## src/rtl/mem_pkg.sv

```systemverilog
// Shared constants for the SPI flash read path: bus widths, arbiter state
// encoding and the flash read opcode used by mem_read.
package mem_pkg;

  localparam int unsigned ADDR_W = 24;
  localparam int unsigned DATA_W = 32;

  localparam logic [7:0] READ_OPCODE = 8'h03;

  typedef logic [1:0] arb_state_t;

  localparam arb_state_t ARB_IDLE    = 2'd0;
  localparam arb_state_t ARB_BUSY    = 2'd1;
  localparam arb_state_t ARB_RELEASE = 2'd2;

endpackage

```

## src/rtl/mem_arbiter_if.sv

```systemverilog
// Request/response bundle between fetch/LSU ports, the arbiter and mem_read.
// slave = arbiter view, master = requesters plus read engine.
interface mem_arbiter_if;
  import mem_pkg::*;

  logic              i_req;
  logic [ADDR_W-1:0] i_addr;
  logic              i_ack;
  logic [DATA_W-1:0] i_rdata;

  logic              d_req;
  logic [ADDR_W-1:0] d_addr;
  logic              d_ack;
  logic [DATA_W-1:0] d_rdata;

  logic [ADDR_W-1:0] mem_addr;
  logic              mem_start;
  logic              mem_done;
  logic [DATA_W-1:0] mem_data;

  logic              grant_d;

  modport slave (
    input  i_req, i_addr, d_req, d_addr, mem_done, mem_data,
    output i_ack, i_rdata, d_ack, d_rdata, mem_addr, mem_start, grant_d
  );

  modport master (
    output i_req, i_addr, d_req, d_addr, mem_done, mem_data,
    input  i_ack, i_rdata, d_ack, d_rdata, mem_addr, mem_start, grant_d
  );

endinterface

```

## src/rtl/mem_arb_pick.sv

```systemverilog
// Two-way winner selector. Fixed data-over-instruction priority by default;
// round-robin on a last-winner pointer when MEM_ARB_RR_EN is defined.
module mem_arb_pick (
  input  logic i_req,
  input  logic d_req,
`ifdef MEM_ARB_RR_EN
  input  logic last_d,
`endif
  output logic pick_d
);

`ifdef MEM_ARB_RR_EN
  always_comb begin
    pick_d = d_req;
    // On contention hand the grant to whichever port lost last time.
    if (i_req && d_req) begin
      pick_d = ~last_d;
    end
  end
`else
  always_comb begin
    pick_d = 1'b0;
    if (d_req) begin
      pick_d = 1'b1;
    end else if (i_req) begin
      pick_d = 1'b0;
    end
  end
`endif

endmodule

```

## src/rtl/mem_arbiter.sv

```systemverilog
// Shares the mem_read engine between instruction and data ports.
// Optional round-robin arbitration via MEM_ARB_RR_EN.
module mem_arbiter
  import mem_pkg::*;
(
  input  logic         clk,
  input  logic         rst,
  mem_arbiter_if.slave bus
);

  arb_state_t        state_q, state_d;
  logic              grant_q;
  logic [ADDR_W-1:0] mem_addr_q;
  logic              i_ack_q, d_ack_q;
  logic [DATA_W-1:0] i_rdata_q, d_rdata_q;
  logic              pick_d;
  logic              win_req;
  logic              any_req;
  logic              done_ok;

`ifdef MEM_ARB_RR_EN
  logic last_d_q;
`endif

  mem_arb_pick u_pick (
    .i_req  (bus.i_req),
    .d_req  (bus.d_req),
`ifdef MEM_ARB_RR_EN
    .last_d (last_d_q),
`endif
    .pick_d (pick_d)
  );

  assign any_req = bus.i_req || bus.d_req;
  assign win_req = grant_q ? bus.d_req : bus.i_req;
  // A dropped request wins over a same-cycle mem_done.
  assign done_ok = (state_q == ARB_BUSY) && win_req && bus.mem_done;

  always_comb begin
    state_d = state_q;
    case (state_q)
      ARB_IDLE: if (any_req) state_d = ARB_BUSY;
      ARB_BUSY: if (!win_req || bus.mem_done) state_d = ARB_RELEASE;
      default:  state_d = ARB_IDLE;
    endcase
  end

  always_ff @(posedge clk or posedge rst) begin
    if (rst) begin
      state_q    <= ARB_IDLE;
      grant_q    <= 1'b0;
      mem_addr_q <= '0;
      i_ack_q    <= 1'b0;
      d_ack_q    <= 1'b0;
      i_rdata_q  <= '0;
      d_rdata_q  <= '0;
    end else begin
      state_q <= state_d;
      i_ack_q <= done_ok && !grant_q;
      d_ack_q <= done_ok && grant_q;
      if ((state_q == ARB_IDLE) && any_req) begin
        grant_q    <= pick_d;
        mem_addr_q <= pick_d ? bus.d_addr : bus.i_addr;
      end
      if (done_ok && !grant_q) i_rdata_q <= bus.mem_data;
      if (done_ok && grant_q)  d_rdata_q <= bus.mem_data;
    end
  end

`ifdef MEM_ARB_RR_EN
  // Only completed transactions move the pointer; aborts leave it alone.
  always_ff @(posedge clk or posedge rst) begin
    if (rst) begin
      last_d_q <= 1'b0;
    end else if (done_ok) begin
      last_d_q <= grant_q;
    end
  end
`endif

  // Decoded from the state register so reset drops it without waiting for a clock.
  assign bus.mem_start = (state_q == ARB_BUSY);
  assign bus.mem_addr  = mem_addr_q;
  assign bus.grant_d   = grant_q;
  assign bus.i_ack     = i_ack_q;
  assign bus.d_ack     = d_ack_q;
  assign bus.i_rdata   = i_rdata_q;
  assign bus.d_rdata   = d_rdata_q;

endmodule

```

## src/flat_wrapper.sv

```systemverilog
// flat-port wrapper written by rule: the top's interface ports become plain ports
module mem_arbiter_flat import mem_pkg::*;
  (clk, rst, bus_i_req, bus_i_addr, bus_d_req, bus_d_addr, bus_mem_done, bus_mem_data, bus_i_ack, bus_i_rdata, bus_d_ack, bus_d_rdata, bus_mem_addr, bus_mem_start, bus_grant_d);
  mem_arbiter_if bus_i ();
  input  logic clk;
  input  logic rst;
  input wire logic [$bits(bus_i.i_req)-1:0] bus_i_req;
  input wire logic [$bits(bus_i.i_addr)-1:0] bus_i_addr;
  input wire logic [$bits(bus_i.d_req)-1:0] bus_d_req;
  input wire logic [$bits(bus_i.d_addr)-1:0] bus_d_addr;
  input wire logic [$bits(bus_i.mem_done)-1:0] bus_mem_done;
  input wire logic [$bits(bus_i.mem_data)-1:0] bus_mem_data;
  output wire logic [$bits(bus_i.i_ack)-1:0] bus_i_ack;
  output wire logic [$bits(bus_i.i_rdata)-1:0] bus_i_rdata;
  output wire logic [$bits(bus_i.d_ack)-1:0] bus_d_ack;
  output wire logic [$bits(bus_i.d_rdata)-1:0] bus_d_rdata;
  output wire logic [$bits(bus_i.mem_addr)-1:0] bus_mem_addr;
  output wire logic [$bits(bus_i.mem_start)-1:0] bus_mem_start;
  output wire logic [$bits(bus_i.grant_d)-1:0] bus_grant_d;
  assign bus_i.i_req = bus_i_req;
  assign bus_i.i_addr = bus_i_addr;
  assign bus_i.d_req = bus_d_req;
  assign bus_i.d_addr = bus_d_addr;
  assign bus_i.mem_done = bus_mem_done;
  assign bus_i.mem_data = bus_mem_data;
  assign bus_i_ack = bus_i.i_ack;
  assign bus_i_rdata = bus_i.i_rdata;
  assign bus_d_ack = bus_i.d_ack;
  assign bus_d_rdata = bus_i.d_rdata;
  assign bus_mem_addr = bus_i.mem_addr;
  assign bus_mem_start = bus_i.mem_start;
  assign bus_grant_d = bus_i.grant_d;
  mem_arbiter u_core (.clk(clk), .rst(rst), .bus(bus_i));
endmodule
```

## config.mk

```make
export PLATFORM = ihp-sg13g2
export DESIGN_NAME = mem_arbiter_flat
export DESIGN_NICKNAME = d
export VERILOG_FILES = /design/src/rtl/mem_pkg.sv /design/src/rtl/mem_arbiter_if.sv /design/src/rtl/mem_arb_pick.sv /design/src/rtl/mem_arbiter.sv /design/src/flat_wrapper.sv
export SDC_FILE = /design/constraint.sdc
export NUM_CORES = 1
export LEC_CHECK = 0
export ABC_AREA = 0
export BUFFER_PORTS_ARGS = -buffer_cell sg13g2_buf_4
export CAP_MARGIN = 40
export CORE_MARGIN = 18
export CORE_UTILIZATION = 45
export CTS_BUF_LIST = sg13g2_buf_4
export CTS_CLUSTER_DIAMETER = 80
export DETAILED_ROUTE_END_ITERATION = 8
export PLACE_DENSITY = 0.79
export SYNTH_ARGS = -nofsm -noshare
export SYNTH_HDL_FRONTEND = slang
export SYNTH_SLANG_ARGS = --single-unit
```

## constraint.sdc

```tcl
create_clock -name clk -period 2.45 [get_ports clk]
set_clock_uncertainty 0.05 [all_clocks]
set_input_delay 0.49 -clock clk [delete_from_list [all_inputs] [get_ports clk]]
set_output_delay 0.49 -clock clk [all_outputs]
set_load 0.02 [all_outputs]
```

## ihp-sg13g2_excerpts/config.mk

```make
# Some lines of ihp-sg13g2/config.mk
# The design's config.mk overrides what is set with ?=.
export DONT_USE_CELLS += \
sg13g2_lgcp_1 \
sg13g2_sighold \
sg13g2_slgcp_1 \
sg13g2_dfrbp_2
export MIN_ROUTING_LAYER    ?= Metal2
export MAX_ROUTING_LAYER    ?= Metal5
```

## ihp-sg13g2_excerpts/tech.lef

```lef
# Some lines of ihp-sg13g2/lef/sg13g2_tech.lef
LAYER Metal2
  TYPE ROUTING ;
  DIRECTION VERTICAL ;
  PITCH 0.48 ;
  WIDTH 0.20 ;
END Metal2
LAYER Metal3
  TYPE ROUTING ;
  DIRECTION HORIZONTAL ;
  PITCH 0.42 ;
  WIDTH 0.20 ;
END Metal3
LAYER Metal4
  TYPE ROUTING ;
  DIRECTION VERTICAL ;
  PITCH 0.48 ;
  WIDTH 0.20 ;
END Metal4
LAYER Metal5
  TYPE ROUTING ;
  DIRECTION HORIZONTAL ;
  PITCH 0.42 ;
  WIDTH 0.20 ;
END Metal5
# Some lines of ihp-sg13g2/lef/sg13g2_stdcell.lef
SITE CoreSite
  CLASS CORE ;
  SIZE 0.48 BY 3.78 ;
END CoreSite
```

## ihp-sg13g2_excerpts/setRC.tcl

```tcl
# Some lines of ihp-sg13g2/setRC.tcl
# Resistance in kohm and capacitance in pF, per um of wire. Final timing uses extracted values instead.
set_layer_rc -layer Metal2 -resistance 2.53519E-03 -capacitance 1.69121E-04
set_layer_rc -layer Metal3 -resistance 1.54329E-03 -capacitance 1.82832E-04
set_layer_rc -layer Metal4 -resistance 6.31424E-04 -capacitance 1.66454E-04
set_layer_rc -layer Metal5 -resistance 6.84051E-04 -capacitance 8.57431E-05
set_wire_rc -signal -resistance 2.07259E-03 -capacitance 1.73072E-04
set_wire_rc -clock -resistance 2.48603E-03 -capacitance 1.44812E-04
```

## ihp-sg13g2_excerpts/cells.lib

```liberty
/* Parts of the Liberty data used for synthesis and timing (excerpt, values as in the source).
   Cells: for some kinds of gate, the type with the most instances after synthesis of run 1. Some
   cells of the worst setup path after layout of run 1 are included. Some of that path's arcs have
   their delay table, in full. Where several tables fit an arc's edges, the slowest sets its delay;
   tables that set no delay on this path are left out. Further tables are examples, with their first
   few index points only. Other cells, attributes and tables are omitted. */
/* ihp-sg13g2/lib/sg13g2_stdcell_typ_1p20V_25C.lib */
library (sg13g2_stdcell_typ_1p20V_25C) {
  delay_model : table_lookup;
  capacitive_load_unit (1,pf);
  leakage_power_unit : "1pW";
  time_unit : "1ns";
  voltage_unit : "1V";
  nom_temperature : 25;
  nom_voltage : 1.2;
  operating_conditions (sg13g2_stdcell_typ_1p20V_25C) {
    process : 1;
    temperature : 25;
    voltage : 1.2;
  }
  power_lut_template (POWER_7x7ds1) {
    variable_1 : input_transition_time;
    variable_2 : total_output_net_capacitance;
  }
  lu_table_template (TIMING_DELAY_7x7ds1) {
    variable_1 : input_net_transition;
    variable_2 : total_output_net_capacitance;
  }
  power_lut_template (passive_POWER_7x1ds1) {
    variable_1 : input_transition_time;
  }
  cell (sg13g2_a21oi_1) {
    area : 9.072;
    cell_leakage_power : 114.477;
    pin (Y) {
      direction : "output";
      function : "!((A1*A2)+B1)";
    }
    pin (A1) {
      direction : "input";
      capacitance : 0.00301392;
      rise_capacitance : 0.00298592;
      fall_capacitance : 0.00304192;
    }
    pin (A2) {
      direction : "input";
      capacitance : 0.00304949;
      rise_capacitance : 0.00309582;
      fall_capacitance : 0.00300316;
    }
    pin (B1) {
      direction : "input";
      capacitance : 0.00287829;
      rise_capacitance : 0.0029488;
      fall_capacitance : 0.00280779;
    }
  }
  cell (sg13g2_buf_1) {
    area : 7.2576;
    pin (X) {
      direction : "output";
      function : "A";
      timing () {
        related_pin : "A";
        timing_sense : positive_unate;
        timing_type : combinational;
        cell_rise (TIMING_DELAY_7x7ds1) {
          index_1 ("0.0186, 0.0966, 0.174, 0.3294, 0.6408, 1.263, 2.5074");
          index_2 ("0.001, 0.0234, 0.039, 0.0648, 0.108, 0.18, 0.3");
          values ( \
            "0.0497009, 0.115315, 0.158891, 0.230819, 0.350969, 0.551218, 0.884669", \
            "0.0829743, 0.149228, 0.192875, 0.26469, 0.385024, 0.585176, 0.91895", \
            "0.103788, 0.170779, 0.214343, 0.286279, 0.406452, 0.606907, 0.940268", \
            "0.132908, 0.202704, 0.246186, 0.317797, 0.437829, 0.63809, 0.971759", \
            "0.172056, 0.249008, 0.292117, 0.363637, 0.483223, 0.683356, 1.01661", \
            "0.224761, 0.315172, 0.358203, 0.429152, 0.5489, 0.747993, 1.08054", \
            "0.295565, 0.406667, 0.45348, 0.525325, 0.64542, 0.845755, 1.1786" \
          );
        }
      }
    }
    pin (A) {
      direction : "input";
      capacitance : 0.00226339;
      rise_capacitance : 0.00229273;
      fall_capacitance : 0.00223405;
    }
  }
  cell (sg13g2_buf_16) {
    area : 45.36;
    cell_leakage_power : 1385.39;
    pin (X) {
      direction : "output";
      function : "A";
    }
    pin (A) {
      direction : "input";
      capacitance : 0.0170499;
      rise_capacitance : 0.0173358;
      fall_capacitance : 0.016764;
    }
  }
  cell (sg13g2_dfrbpq_1) {
    area : 48.9888;
    cell_leakage_power : 510.516;
    pin (Q) {
      direction : "output";
      function : "IQ";
    }
    pin (CLK) {
      direction : "input";
      capacitance : 0.00276968;
      rise_capacitance : 0.00296935;
      fall_capacitance : 0.00253673;
      internal_power () {
        rise_power (passive_POWER_7x1ds1) {
          index_1 ("0.0186, 0.0966");
          values ( \
            "0.0110468, 0.0106605" \
          );
        }
      }
    }
    pin (D) {
      direction : "input";
      capacitance : 0.00141962;
      rise_capacitance : 0.00140953;
      fall_capacitance : 0.00142972;
    }
    pin (RESET_B) {
      direction : "input";
      capacitance : 0.00508666;
      rise_capacitance : 0.00509659;
      fall_capacitance : 0.00507838;
    }
    ff (IQ,IQN) {
      clear : "RESET_B'";
      clocked_on : "CLK";
      next_state : "D";
    }
  }
  cell (sg13g2_mux2_1) {
    area : 18.144;
    cell_leakage_power : 246.339;
    pin (X) {
      direction : "output";
      function : "(!S*A0)+(S*A1)";
      timing () {
        related_pin : "S";
        timing_sense : negative_unate;
        timing_type : combinational;
        when : "(A0 * !A1)";
        cell_fall (TIMING_DELAY_7x7ds1) {
          index_1 ("0.0186, 0.0966, 0.174, 0.3294, 0.6408, 1.263, 2.5074");
          index_2 ("0.001, 0.0234, 0.039, 0.0648, 0.108, 0.18, 0.3");
          values ( \
            "0.138607, 0.204684, 0.240811, 0.299048, 0.395457, 0.555442, 0.821987", \
            "0.171992, 0.237997, 0.274246, 0.332492, 0.428918, 0.58914, 0.855724", \
            "0.193266, 0.259153, 0.295551, 0.353757, 0.450214, 0.610351, 0.876965", \
            "0.223782, 0.289763, 0.326061, 0.384371, 0.480781, 0.640974, 0.90745", \
            "0.268417, 0.334422, 0.370815, 0.429111, 0.525507, 0.685743, 0.952196", \
            "0.330238, 0.396961, 0.433315, 0.491585, 0.588106, 0.748273, 1.01484", \
            "0.412935, 0.481315, 0.517845, 0.576458, 0.672935, 0.833431, 1.0999" \
          );
        }
      }
      internal_power () {
        related_pin : "S";
        rise_power (POWER_7x7ds1) {
          index_1 ("0.0186, 0.0966, 0.174");
          index_2 ("0.001, 0.0234");
          values ( \
            "0.00907677, 0.00945737", \
            "0.00898543, 0.00934673", \
            "0.00895423, 0.00924473" \
          );
        }
      }
    }
    pin (A0) {
      direction : "input";
      capacitance : 0.00278055;
      rise_capacitance : 0.00282301;
      fall_capacitance : 0.00273808;
    }
    pin (A1) {
      direction : "input";
      capacitance : 0.00288461;
      rise_capacitance : 0.0029269;
      fall_capacitance : 0.00284232;
    }
    pin (S) {
      direction : "input";
      capacitance : 0.00505031;
      rise_capacitance : 0.00509659;
      fall_capacitance : 0.00500403;
    }
  }
}
```

; ---- Yosys cells after proc, flatten, opt, wreduce, memory -nomap -nowiden
; Index checks and enable logic that the tools add are counted.
[totals]
regBits = 93
latch_bits = 0
ram_bits = 0
mem_bits_ro = 0
in_bits = 85
word_cells = 27
memories = 0
[classes]
addsub = 0
multipliers = 0
div = 0
n_lt_le_gt_ge = 0
eq_ne = 3
shifts = 0
n_mux = 6
bitwise = 0
reduce_logical = 11
[op_table]
columns = cell, n
row1 = $mux W24, 1
row2 = $logic_and A1 B1 Y1, 5
row3 = $mux W2, 2
row4 = $ne A2 B1 Y1 const B, 2
row5 = $pmux W2 S2, 1
row6 = $eq A2 B1 Y1 const B, 1
row7 = $logic_not A1 Y1, 2
row8 = $logic_not A2 Y1, 1
row9 = $logic_or A1 B1 Y1, 2
row10 = $mux W1, 2
row11 = $reduce_and A2 Y1, 1

; ---- Depth between registers and ports, before layout
; Gate-level depths: netlist of run 1.
[depth]
depth_word = 5
ltp_mapped = 5
depth_no_buf = 3

; ---- Hierarchy
; A second synthesis of run 1 with hierarchy kept.
[unflattened]
cells_unflattened = 231
area_unflattened_um2 = 6969.1
[modules_own_cells]
columns = module, n_inst, cells_each, area_per_inst_um2, seq_area_each_um2
row1 = mem_arbiter, 1, 230, 6961.9, 4556.0
row2 = mem_arb_pick, 1, 1, 7.3, 0.0

; ---- Least setup slack after synthesis of run 1
; Ideal clock, no wire load.
[synth_path]
path_kind = input-to-reg
from = input port bus_d_req
to = register u_core.mem_addr_q[0] (netlist: u_core.bus.mem_addr[0])
setup_ps = 122
arrival_time_ps = 1041
t_required_ps = 2278
path_slack_ps = 1237
cell_stages = 4
n_path_buf = 2
path_cell_list = buf_8 > buf_1 > mux2_1 > mux2_1
[synth_via]
elab_chain_len = 2
word_cells_on_any_way = 4
cone_classes = 2 x mux / 2 x reduce/logical
[synth_lines]
columns = element, line
row1 = start: declaration, flat_wrapper.sv:9  ; input wire logic [$bits(bus_i.d_req)-1:0] bus_d_req;
row2 = $mux W1 or $logic_or A1 B1 Y1 (tied branches), "mem_arb_pick.sv:23, mem_arbiter.sv:34"
row3 = $mux W24 or $logic_and A1 B1 Y1 (tied branches), "mem_arbiter.sv:63, mem_arbiter.sv:61"
row4 = end signal: assignment, mem_arbiter.sv:63  ; mem_addr_q <= pick_d ? bus.d_addr : bus.i_addr;
row5 = end: declaration, mem_arbiter.sv:13  ; logic [ADDR_W-1:0] mem_addr_q;
; Parallel ways exist; a longest one is shown, timed or not.
; A chain may end at the register's enable or synchronous reset.

; ---- Worst setup path in the final report of run 1
[layout_path]
from = register u_core.state_q[0]
to = register u_core.mem_addr_q[3] (netlist: u_core.bus.mem_addr[3])
[layout_via]
elab_chain_len = 2
[layout_lines]
columns = element, line
row1 = start: declaration, mem_arbiter.sv:11  ; arb_state_t state_q, state_d;
row2 = start signal: assignment, mem_arbiter.sv:58  ; state_q <= state_d;
row3 = $logic_not A2 Y1, mem_arbiter.sv:61  ; if ((state_q == ARB_IDLE) && any_req) begin
row4 = $logic_and A1 B1 Y1, mem_arbiter.sv:61
; Every way passes these cells.

; ---- The excerpt's cells in the synthesized netlist of run 1
[synth_cells_by_type]
columns = cell_type, n, area_um2
row1 = mux2_1, 112, 2032.1
row2 = dfrbpq_1, 93, 4556.0
row3 = buf_16, 6, 272.2
row4 = a21oi_1, 3, 27.2
row5 = buf_1, 1, 7.3
row6 = types not in the excerpt (11), 24, 290.3
row7 = all cells, 239, 7185.0

; ---- Worst setup path after layout of run 1, arc by arc
; With extracted wires. A load is pins plus wire; the timer also models wire resistance, so a delay can differ from the table's value at that load.
[layout_launch]
path_kind = reg-to-reg
launch_clock_arrival_ns = 0.2849
[layout_path_arcs]
columns = cell_type, arc, edges, wire_delay_in_ns, in_slew_ns, load_pF, cell_delay_ns, out_arrival_ns
row1 = dfrbpq_1, CLK to Q, rise to fall, 0.0000, 0.0489, 0.0162, 0.2058, 0.4908
row2 = nor2_1, A to Y, fall to rise, 0.0002, 0.0575, 0.0127, 0.1240, 0.6150
row3 = nor2b_1, B_N to Y, rise to rise, 0.0002, 0.1231, 0.0362, 0.3177, 0.9329
row4 = buf_1, A to X, rise to rise, 0.0004, 0.3070, 0.0218, 0.1930, 1.1263
row5 = buf_1, A to X, rise to rise, 0.0002, 0.0992, 0.0587, 0.2479, 1.3744
row6 = mux2_1, S to X, rise to fall, 0.0002, 0.2429, 0.0053, 0.2196, 1.5942
[layout_capture]
arrival_time_ns = 1.5943
t_required_ns = 2.5646
path_slack_ns = 0.9703

==> impl_metrics.json, run 1 <==
{
  "drtPass1Iterations": 4,
  "detailed_place_hpwl_um": 12200,
  "fillers": 728,
  "p_leak_nw": 456,
  "core_area_um2": 15700,
  "synthesis.instances": 239,
  "synth.yosys.warnings": 1,
  "hold_viol": 0,
  "setup_viol": 0,
  "ys_seq_elements": 93,
  "post-synth-top-area-fraction": 0.634,
  "globalRouteTotalUtil": 0.0752,
  "yosysTopAreaCell": "dfrbpq_1",
  "cp_max_fo": 8,
  "power.density_cell_area_nw_per_um2": 609,
  "post-route-worst-setup-slack_ns": 0.970,
  "criticalPathCategory": "reg -> reg",
  "pin_count_of_the_biggest_net_entering_global_routing": 17,
  "tritoncts.num_buffers": 17,
  "critical_path_arrival_ns": 1.59,
  "gp_routability_congestion": 0.581,
  "initial_core_util": 0.458,
  "route.detailed.vias_per_inst": 5.56,
  "cts_hold_repair.buffers": 0,
  "fp.dieW_um": 162,
  "fin_crit_ns": 1.48,
  "syn_area_um2": 7190,
  "max-vdd-ir-drop_mv": 9.11,
  "netlist-cell-type-count": 16,
  "regToRegSetupSlack_ns": 0.97,
  "setup_repair_after_global_routing_missed_its_margin": "false",
  "cts.path.max_buffers": 2,
  "number_of_antenna_violations_at_the_first_check_in_global_routing": 0,
  "routed_wl_um": 14700,
  "critical_path.endpoint_type": "flop",
  "cts_setup_buffers": 0,
  "synth.net_count": 324,
  "ant_nets": 0,
  "timing.slew.headroom": 0.878,
  "main_area_contributors_after_synthesis": "dfrbpq_1 63%, mux2_1 28%, buf_16 3.8%",
  "critPathLaunchType": "flop",
  "ios": 177,
  "die_area_um2": 26400,
  "layout-drive-gt1-share": 0.425,
  "postSynthAreaPerCell_um2": 30.1,
  "synthTopCellsByCount": "112 x mux2_1, 93 x dfrbpq_1, 6 x buf_16",
  "timing.critical_path.required_ns": 2.56,
  "cts.repair.resized": 0,
  "max_cap_viol_count": 0,
  "worstSkewPairLatency_ns": 0.28,
  "syn_to_final_growth_pct": 37.3,
  "post_synthesis_sequential_area_ratio": 0.634,
  "failed_checks": "max-fanout violations",
  "place_ws_ns": 0.743,
  "period_share": 0.604,
  "clk_pin_slew_worst_paths_ns": 0.05,
  "clock_tree.htree_level_count": 4,
  "tightest_slew_ns": 0.307,
  "fanout_violations": 1,
  "cts_num_sinks": 93,
  "synth.most_common_cell": "mux2_1",
  "detailedRoute.firstIterationViolations": 62,
  "grt-ovfl-total": 0,
  "drc": 0,
  "row_count": 33,
  "height_of_the_die_um": 162,
  "number_of_global_route_vias_before_repair": 2880,
  "fin_nets": 543,
  "clock_tree.root_cell": "buf_4",
  "worstHoldPathType": "reg -> reg",
  "tritoncts": "done",
  "first_pass_grt_wire_length_um": 21400,
  "wire_per_inst_um": 32.1,
  "port_buffers": 176,
  "antenna_cells_inserted": 0,
  "top_achievable_clock_speed_mhz": 676,
  "fin_setup_tns_ns": 0,
  "tapcells_inserted": 0,
  "detailed_route_via_count": 2553,
  "status": "finished with violations",
  "final-max-slew-violation-count": 0,
  "synth-main-ff-cell": "dfrbpq_1"
}
## power by group
part	internal, mW	switching (mW)	total [mW]
clock	0.257	0.315	0.572
sequential	3.06	0.283	3.34
combinational	1.23	0.867	2.10
total	4.55	1.47	6.01
## flip-flops by register name, indices dropped and copies added (netlist names)
register             cells
u_core.bus.d_ack         1
u_core.bus.d_rdata      32
u_core.bus.grant_d       1
u_core.bus.i_ack         1
u_core.bus.i_rdata      32
u_core.bus.mem_addr     24
u_core.state_q           2
## metal layers
| layer | wire (µm) | global-route usage | up-vias | part of all wire |
|---|---|---|---|---|
| Metal2 | 7940 | 0.183 | 1173 | 0.54 |
| Metal4 | 71 | 0 | 0 | 0.0048 |
| Metal5 | 0 | 0 | - | 0 |
| Metal3 | 6710 | 0.124 | 16 | 0.46 |
| Metal1 | - | - | 1364 | - |
## final timing paths
path,cells after the start,start,end
max in group asynchronous,4,rst,u_core.bus.mem_addr[22]
min,1,u_core.state_q[1],u_core.state_q[0]
max reg2reg,5,u_core.state_q[0],u_core.bus.mem_addr[3]
max,5,u_core.state_q[0],u_core.bus.mem_addr[3]
min reg2reg,1,u_core.state_q[1],u_core.state_q[0]
min in group asynchronous,2,rst,u_core.bus.d_rdata[6]
## kinds of logic (layout without fill, tap and decap cells)
| logic type | after synthesis | after routing | share of synthesized area |
|---|---|---|---|
| flip-flops | 93 | 93 | 0.634 |
| AO/OA/AOI/OAI | 6 | 6 | 0.00808 |
| buffers and inverters | 17 | 237 | 0.0601 |
| AND/OR/NAND/NOR | 11 | 11 | 0.0149 |
| multiplexers | 112 | 112 | 0.283 |
## placed cells by master (no fill, tap or decap), drive strengths merged
cell type,netlist,routed
buf,14,231
mux2,112,112
dfrbpq,93,93
inv,3,6
nor2b,4,4
a21oi,3,3
nor2,2,2
and4,2,2
nand2,2,2
o21ai,2,2
nand2b,1,1
a21o,1,1
## per-stage QoR
stage | util | cells | cell area [µm²] | power [mW] | hold WS (ns)
after CTS | 0.629 | 459 | 9860 | 6.07 | 0.243
after global routing | 0.629 | 459 | 9860 | 6.27 | 0.256
after floorplan | - | 239 | 7190 | 4.43 | 0.201
after detailed placement | 0.612 | 439 | 9600 | 5.50 | 0.217
after global placement | 0.612 | 439 | 9600 | 5.46 | 0.214
final | 0.629 | 459 | 9860 | 6.01 | 0.241
## layout make-up
| class | count | area (µm²) | area share |
|---|---|---|---|
| Clock buffer | 17 | 247 | 0.0250 |
| Multi-Input combinational cell | 129 | 2200 | 0.223 |
| Sequential cell | 93 | 4560 | 0.462 |
| Timing Repair Buffer | 214 | 2830 | 0.287 |
| Clock inverter | 3 | 16.3 | 0.00166 |
| Inverter | 3 | 16.3 | 0.00166 |
## critical path, stage by stage (launching register included)
cell	delay (ns)
dfrbpq_1	0.21
nor2_1	0.12
nor2b_1	0.32
buf_1	0.19
buf_1	0.25
mux2_1	0.22
(Power assumes the default switching activity.)
==> run 2: changes to the inputs <==
==> constraint.sdc (replaced) <==
create_clock -name clk -period 1.35 [get_ports clk]
set_clock_uncertainty 0.05 [all_clocks]
set_input_delay 0.27 -clock clk [delete_from_list [all_inputs] [get_ports clk]]
set_output_delay 0.27 -clock clk [all_outputs]
set_load 0.02 [all_outputs]
==> impl_metrics.json, run 2 (synthesized netlist as in run 1, its figures left out) <==
{
  "status": "finished with violations",
  "failed_checks": "max-fanout violations",
  "cell_internal_pwr_mw": 8.31,
  "fp.dieW_um": 162,
  "fin_crit_ns": 1.23,
  "place_ws_ns": 0.124,
  "criticalPathCategory": "reg -> reg",
  "fillers": 718,
  "drc": 0,
  "cts_hold_repair.buffers": 0,
  "hold_viol": 0,
  "power_frac_seq": 0.552,
  "power.density_cell_area_nw_per_um2": 1100,
  "max_cap_viol_count": 0,
  "die_area_um2": 26400,
  "regToRegSetupSlack_ns": 0.12,
  "p_leak_nw": 449,
  "core_area_um2": 15700,
  "power_frac_comb": 0.354,
  "end_point_of_the_critical_path": "u_core.bus.d_rdata[10]",
  "fin_cells": 464,
  "place_area_um2": 9740,
  "post-route-util": 0.638,
  "cts_setup_buffers": 0,
  "clock_tree.root_cell": "buf_4",
  "crit_path_max_incr_delay_ns": 0.21,
  "final_design_area_excluding_fillers_um2": 10000,
  "worstSkewPairLatency_ns": 0.28,
  "fanout_violations": 1,
  "syn_to_final_growth_pct": 39.3,
  "number_of_global_route_vias_before_repair": 3028,
  "antenna_cells_inserted": 0,
  "initial_core_util": 0.458,
  "grt-ovfl-total": 0,
  "cp.buffers_inverters": 2,
  "drtPass1Iterations": 5,
  "slowest_stage": "dfrbpq_1",
  "ff2ff_path_depth": 5,
  "layout.cells.most_common": "buf_4",
  "crit_chain": "nor2b_2, and4_1, buf_2, buf_2, mux2_1",
  "worstHoldPathType": "in -> reg",
  "cts.path.max_buffers": 2,
  "fin_nets": 548,
  "critical_path.endpoint_type": "flop",
  "max-vdd-ir-drop_mv": 12.1,
  "worst_setup_path_startpoint": "u_core.state_q[0]",
  "wire_per_inst_um": 31.9,
  "first_pass_grt_wire_length_um": 22300,
  "cp_top_family": "simple AND/OR/NAND/NOR gates",
  "route.detailed.vias_per_inst": 5.42,
  "finalPower_mw": 11.0,
  "globalRouteTotalUtil": 0.0772,
  "r2r_start": "u_core.state_q[0]",
  "fin_setup_tns_ns": 0,
  "critical_path_arrival_ns": 1.34,
  "hold_slack_ns": 0.118,
  "row_count": 33,
  "final_cell_mix": "194 x buf_4, 112 x mux2_1, 93 x dfrbpq_1, 28 x buf_1, 9 x buf_2",
  "clock_tree.htree_level_count": 4,
  "netSwitchingFraction": 0.244,
  "top_achievable_clock_speed_mhz": 812,
  "cp_max_fo": 8,
  "gp_routability_congestion": 0.582,
  "detailed_place_hpwl_um": 12300,
  "tritoncts": "done",
  "detailedRoute.firstIterationViolations": 70,
  "cts.repair.resized": 0,
  "clk_network_pwr_share": 0.095,
  "clk_pin_slew_worst_paths_ns": 0.05,
  "setup_repair_after_global_routing_missed_its_margin": "false",
  "height_of_the_die_um": 162,
  "timing.critical_path.required_ns": 1.46,
  "layout-drive-gt1-share": 0.453,
  "crit-reg2reg-capture": "u_core.bus.d_rdata[10]",
  "cp_num_cells": 5,
  "setup_viol": 0,
  "final-max-slew-violation-count": 0,
  "number_of_antenna_violations_at_the_first_check_in_global_routing": 0,
  "ant_nets": 0,
  "ios": 177,
  "cts_num_sinks": 93,
  "tritoncts.num_buffers": 17,
  "detailed_route_via_count": 2517,
  "power.switching_mw": 2.69,
  "routed_wl_um": 14800,
  "port_buffers": 176,
  "tightest_slew_ns": 0.225,
  "tapcells_inserted": 0,
  "timing.slew.headroom": 0.910,
  "post-route-worst-setup-slack_ns": 0.118,
  "critPathLaunchType": "flop",
  "critical-path-top-cell-by-count": "buf_2",
  "total_instance_count_after_detailed_placement": 444,
  "period_share": 0.913,
  "pin_count_of_the_biggest_net_entering_global_routing": 17
}
[run 2: worst min-delay path, stage by stage]
cell	delay (ns)
buf_4	0.07
a21oi_1	0.05
nor2b_1	0.03
[run 2: area by class of cell]
| type | count | area [µm²] | area share |
|---|---|---|---|
| multi-input combinational | 129 | 2200 | 0.220 |
| clock inverter | 3 | 16.3 | 0.00163 |
| timing repair buffer | 219 | 2970 | 0.297 |
| sequential | 93 | 4560 | 0.455 |
| clock buffer | 17 | 247 | 0.0247 |
| inverter | 3 | 18.1 | 0.00181 |
[run 2: routing by layer]
metal,wire length (µm),vias to the layer above,track usage
Metal2,7660,1124,0.179
Metal3,7080,11,0.134
Metal5,22,-,0
Metal4,37,2,0
Metal1,-,1380,-
[run 2: power groups by stage]
stage	clock (mW)	sequential, mW	combinational [mW]
2_1_floorplan	0	6.69	1.33
3_3_place_gp	0	6.10	3.87
3_5_place_dp	0	6.10	3.97
4_1_cts	1.09	6.08	3.96
5_1_grt	1.18	6.18	4.12
6_report	1.04	6.06	3.89
[run 2: worst min-delay path by stage]
| stage | from | endpoint | slack (ns) | depth (start not counted) |
|---|---|---|---|---|
| after floorplan | u_core.state_q[1] | u_core.state_q[0] | 0.20 | 1 |
| after global placement | u_core.state_q[1] | u_core.state_q[0] | 0.23 | 1 |
| after detailed placement | u_core.state_q[1] | u_core.state_q[0] | 0.23 | 1 |
| after CTS | bus_mem_done | u_core.state_q[1] | 0.1 | 3 |
| after global routing | bus_mem_data[2] | u_core.bus.d_rdata[2] | 0.08 | 2 |
| final | bus_mem_done | u_core.state_q[1] | 0.12 | 3 |
==> run 3: changes to the inputs <==
--- a/config.mk
+++ b/config.mk
@@ -7,13 +7,13 @@
 export LEC_CHECK = 0
 export ABC_AREA = 0
 export BUFFER_PORTS_ARGS = -buffer_cell sg13g2_buf_4
-export CAP_MARGIN = 40
+export CAP_MARGIN = 30
 export CORE_MARGIN = 18
 export CORE_UTILIZATION = 45
 export CTS_BUF_LIST = sg13g2_buf_4
 export CTS_CLUSTER_DIAMETER = 80
 export DETAILED_ROUTE_END_ITERATION = 8
-export PLACE_DENSITY = 0.79
+export PLACE_DENSITY = 0.87
 export SYNTH_ARGS = -nofsm -noshare
 export SYNTH_HDL_FRONTEND = slang
 export SYNTH_SLANG_ARGS = --single-unit
==> impl_metrics.json, run 3 (synthesized netlist as in run 1, its figures left out) <==
{
  "fillers": 729,
  "wl_metal3_um": 6260,
  "ff2ff_path_depth": 5,
  "tritoncts.num_buffers": 17,
  "critical_path_arrival_ns": 1.37,
  "pin_count_of_the_biggest_net_entering_global_routing": 17,
  "drc": 0,
  "worstSkewPairLatency_ns": 0.29,
  "timing.critical_path.required_ns": 1.47,
  "cp.buffers_inverters": 2,
  "place_area_um2": 9720,
  "tritoncts": "done",
  "crit_chain": "nor2b_2, and4_1, buf_8, buf_1, mux2_1",
  "cts.path.max_buffers": 2,
  "cts_num_sinks": 93,
  "tightest_slew_ns": 0.217,
  "power_frac_comb": 0.353,
  "worstHoldPathType": "in -> reg",
  "hold_viol": 0,
  "number_of_antenna_violations_at_the_first_check_in_global_routing": 0,
  "hold_slack_ns": 0.112,
  "final_cell_mix": "194 x buf_4, 112 x mux2_1, 93 x dfrbpq_1, 24 x buf_1, 10 x buf_2",
  "fanout_violations": 1,
  "failed_checks": "max-fanout violations",
  "cp_top_family": "simple AND/OR/NAND/NOR gates",
  "layout.cells.most_common": "buf_4",
  "max-vdd-ir-drop_mv": 13.3,
  "port_buffers": 176,
  "routed_wl_um": 14700,
  "slowest_stage": "and4_1",
  "setup_repair_after_global_routing_missed_its_margin": "false",
  "clock_tree.root_cell": "buf_4",
  "regToRegSetupSlack_ns": 0.10,
  "detail_route.wirelength.metal2_um": 8430,
  "status": "finished with violations",
  "power_frac_seq": 0.552,
  "cell_internal_pwr_mw": 8.30,
  "detailedRoute.firstIterationViolations": 95,
  "route.detailed.vias_per_inst": 5.41,
  "cts.repair.resized": 0,
  "clk_pin_slew_worst_paths_ns": 0.05,
  "fp.dieW_um": 162,
  "clk_network_pwr_share": 0.094,
  "timing.slew.headroom": 0.913,
  "height_of_the_die_um": 162,
  "crit_path_max_incr_delay_ns": 0.24,
  "worst_hold_end": "u_core.state_q[1]",
  "crit-reg2reg-capture": "u_core.bus.i_rdata[21]",
  "critical_path.endpoint_type": "flop",
  "critPathLaunchType": "flop",
  "row_count": 33,
  "fin_crit_ns": 1.25,
  "fin_nets": 545,
  "initial_core_util": 0.458,
  "gp_routability_congestion": 0.581,
  "worst_hold_startpoint": "bus_mem_done",
  "clock_tree.htree_level_count": 4,
  "fin_cells": 461,
  "r2r_start": "u_core.state_q[0]",
  "worst_setup_path_startpoint": "u_core.state_q[0]",
  "netSwitchingFraction": 0.244,
  "detailed_route_via_count": 2496,
  "detailed_place_hpwl_um": 12500,
  "post-route-worst-setup-slack_ns": 0.102,
  "final_design_area_excluding_fillers_um2": 9990,
  "drtPass1Iterations": 4,
  "setup_viol": 0,
  "die_area_um2": 26400,
  "grt-ovfl-total": 0,
  "criticalPathCategory": "reg -> reg",
  "power.density_cell_area_nw_per_um2": 1100,
  "number_of_global_route_vias_before_repair": 2902,
  "first_pass_grt_wire_length_um": 21900,
  "ant_nets": 0,
  "syn_to_final_growth_pct": 39.0,
  "ios": 177,
  "final-max-slew-violation-count": 0,
  "cts_setup_buffers": 0,
  "timing.hold.worst_path_depth": 3,
  "max_cap_viol_count": 0,
  "wire_per_inst_um": 31.9,
  "top_achievable_clock_speed_mhz": 802,
  "core_area_um2": 15700,
  "globalRouteTotalUtil": 0.0758,
  "tapcells_inserted": 0,
  "p_leak_nw": 449,
  "place_ws_ns": 0.106,
  "fin_setup_tns_ns": 0,
  "antenna_cells_inserted": 0,
  "power.switching_mw": 2.68,
  "layout-drive-gt1-share": 0.458,
  "metal4_length_um": 36,
  "cp_max_fo": 6,
  "total_instance_count_after_detailed_placement": 441,
  "cts_hold_repair.buffers": 0,
  "period_share": 0.924
}
## run 3: through the flow
step / utilization / power, mW
floorplan: - / 8.02
global placement: 0.620 / 9.95
detailed placement: 0.620 / 10.1
CTS: 0.637 / 11.1
global route: 0.637 / 11.4
finish: 0.637 / 11.0
## run 3: metal layers
layer | up-vias | share of wire | GRT usage
Metal1 | 1364 | - | -
Metal2 | 1118 | 0.57 | 0.196
Metal4 | 0 | 0.0024 | 0
Metal5 | - | 0 | 0
Metal3 | 14 | 0.43 | 0.116
## run 3: layout make-up
cell class	instances	area (µm²)	area share
inverter	3	18.1	0.00182
clock buffer	17	247	0.0247
multi-input combinational	129	2200	0.220
timing repair buffer	216	2950	0.296
clock inverter	3	16.3	0.00164
sequential	93	4560	0.456
## run 3: worst register-to-register path: cells and delay by family, from the launching register on
family,cells,stage delay [ns]
flops,1,0.22
mux,1,0.19
buf+inv,2,0.26
simple gates,2,0.40
## run 3: worst max path at each step
stage	slack [ns]	cells past startpoint	endpoint
floorplan	0.01	1	u_core.bus.d_ack
global placement	0.14	5	u_core.bus.i_rdata[21]
detailed placement	0.11	5	u_core.bus.i_rdata[21]
CTS	0.08	5	u_core.bus.i_rdata[21]
global route	0.02	5	u_core.bus.i_rdata[21]
finish	0.10	5	u_core.bus.i_rdata[21]
## run 3: power groups by stage
stage	logic, mW	registers, mW	clock network (mW)
finish	3.88	6.07	1.03
global route	4.11	6.18	1.16
detailed placement	3.95	6.12	0
global placement	3.86	6.08	0
floorplan	1.33	6.69	0
CTS	3.95	6.09	1.06
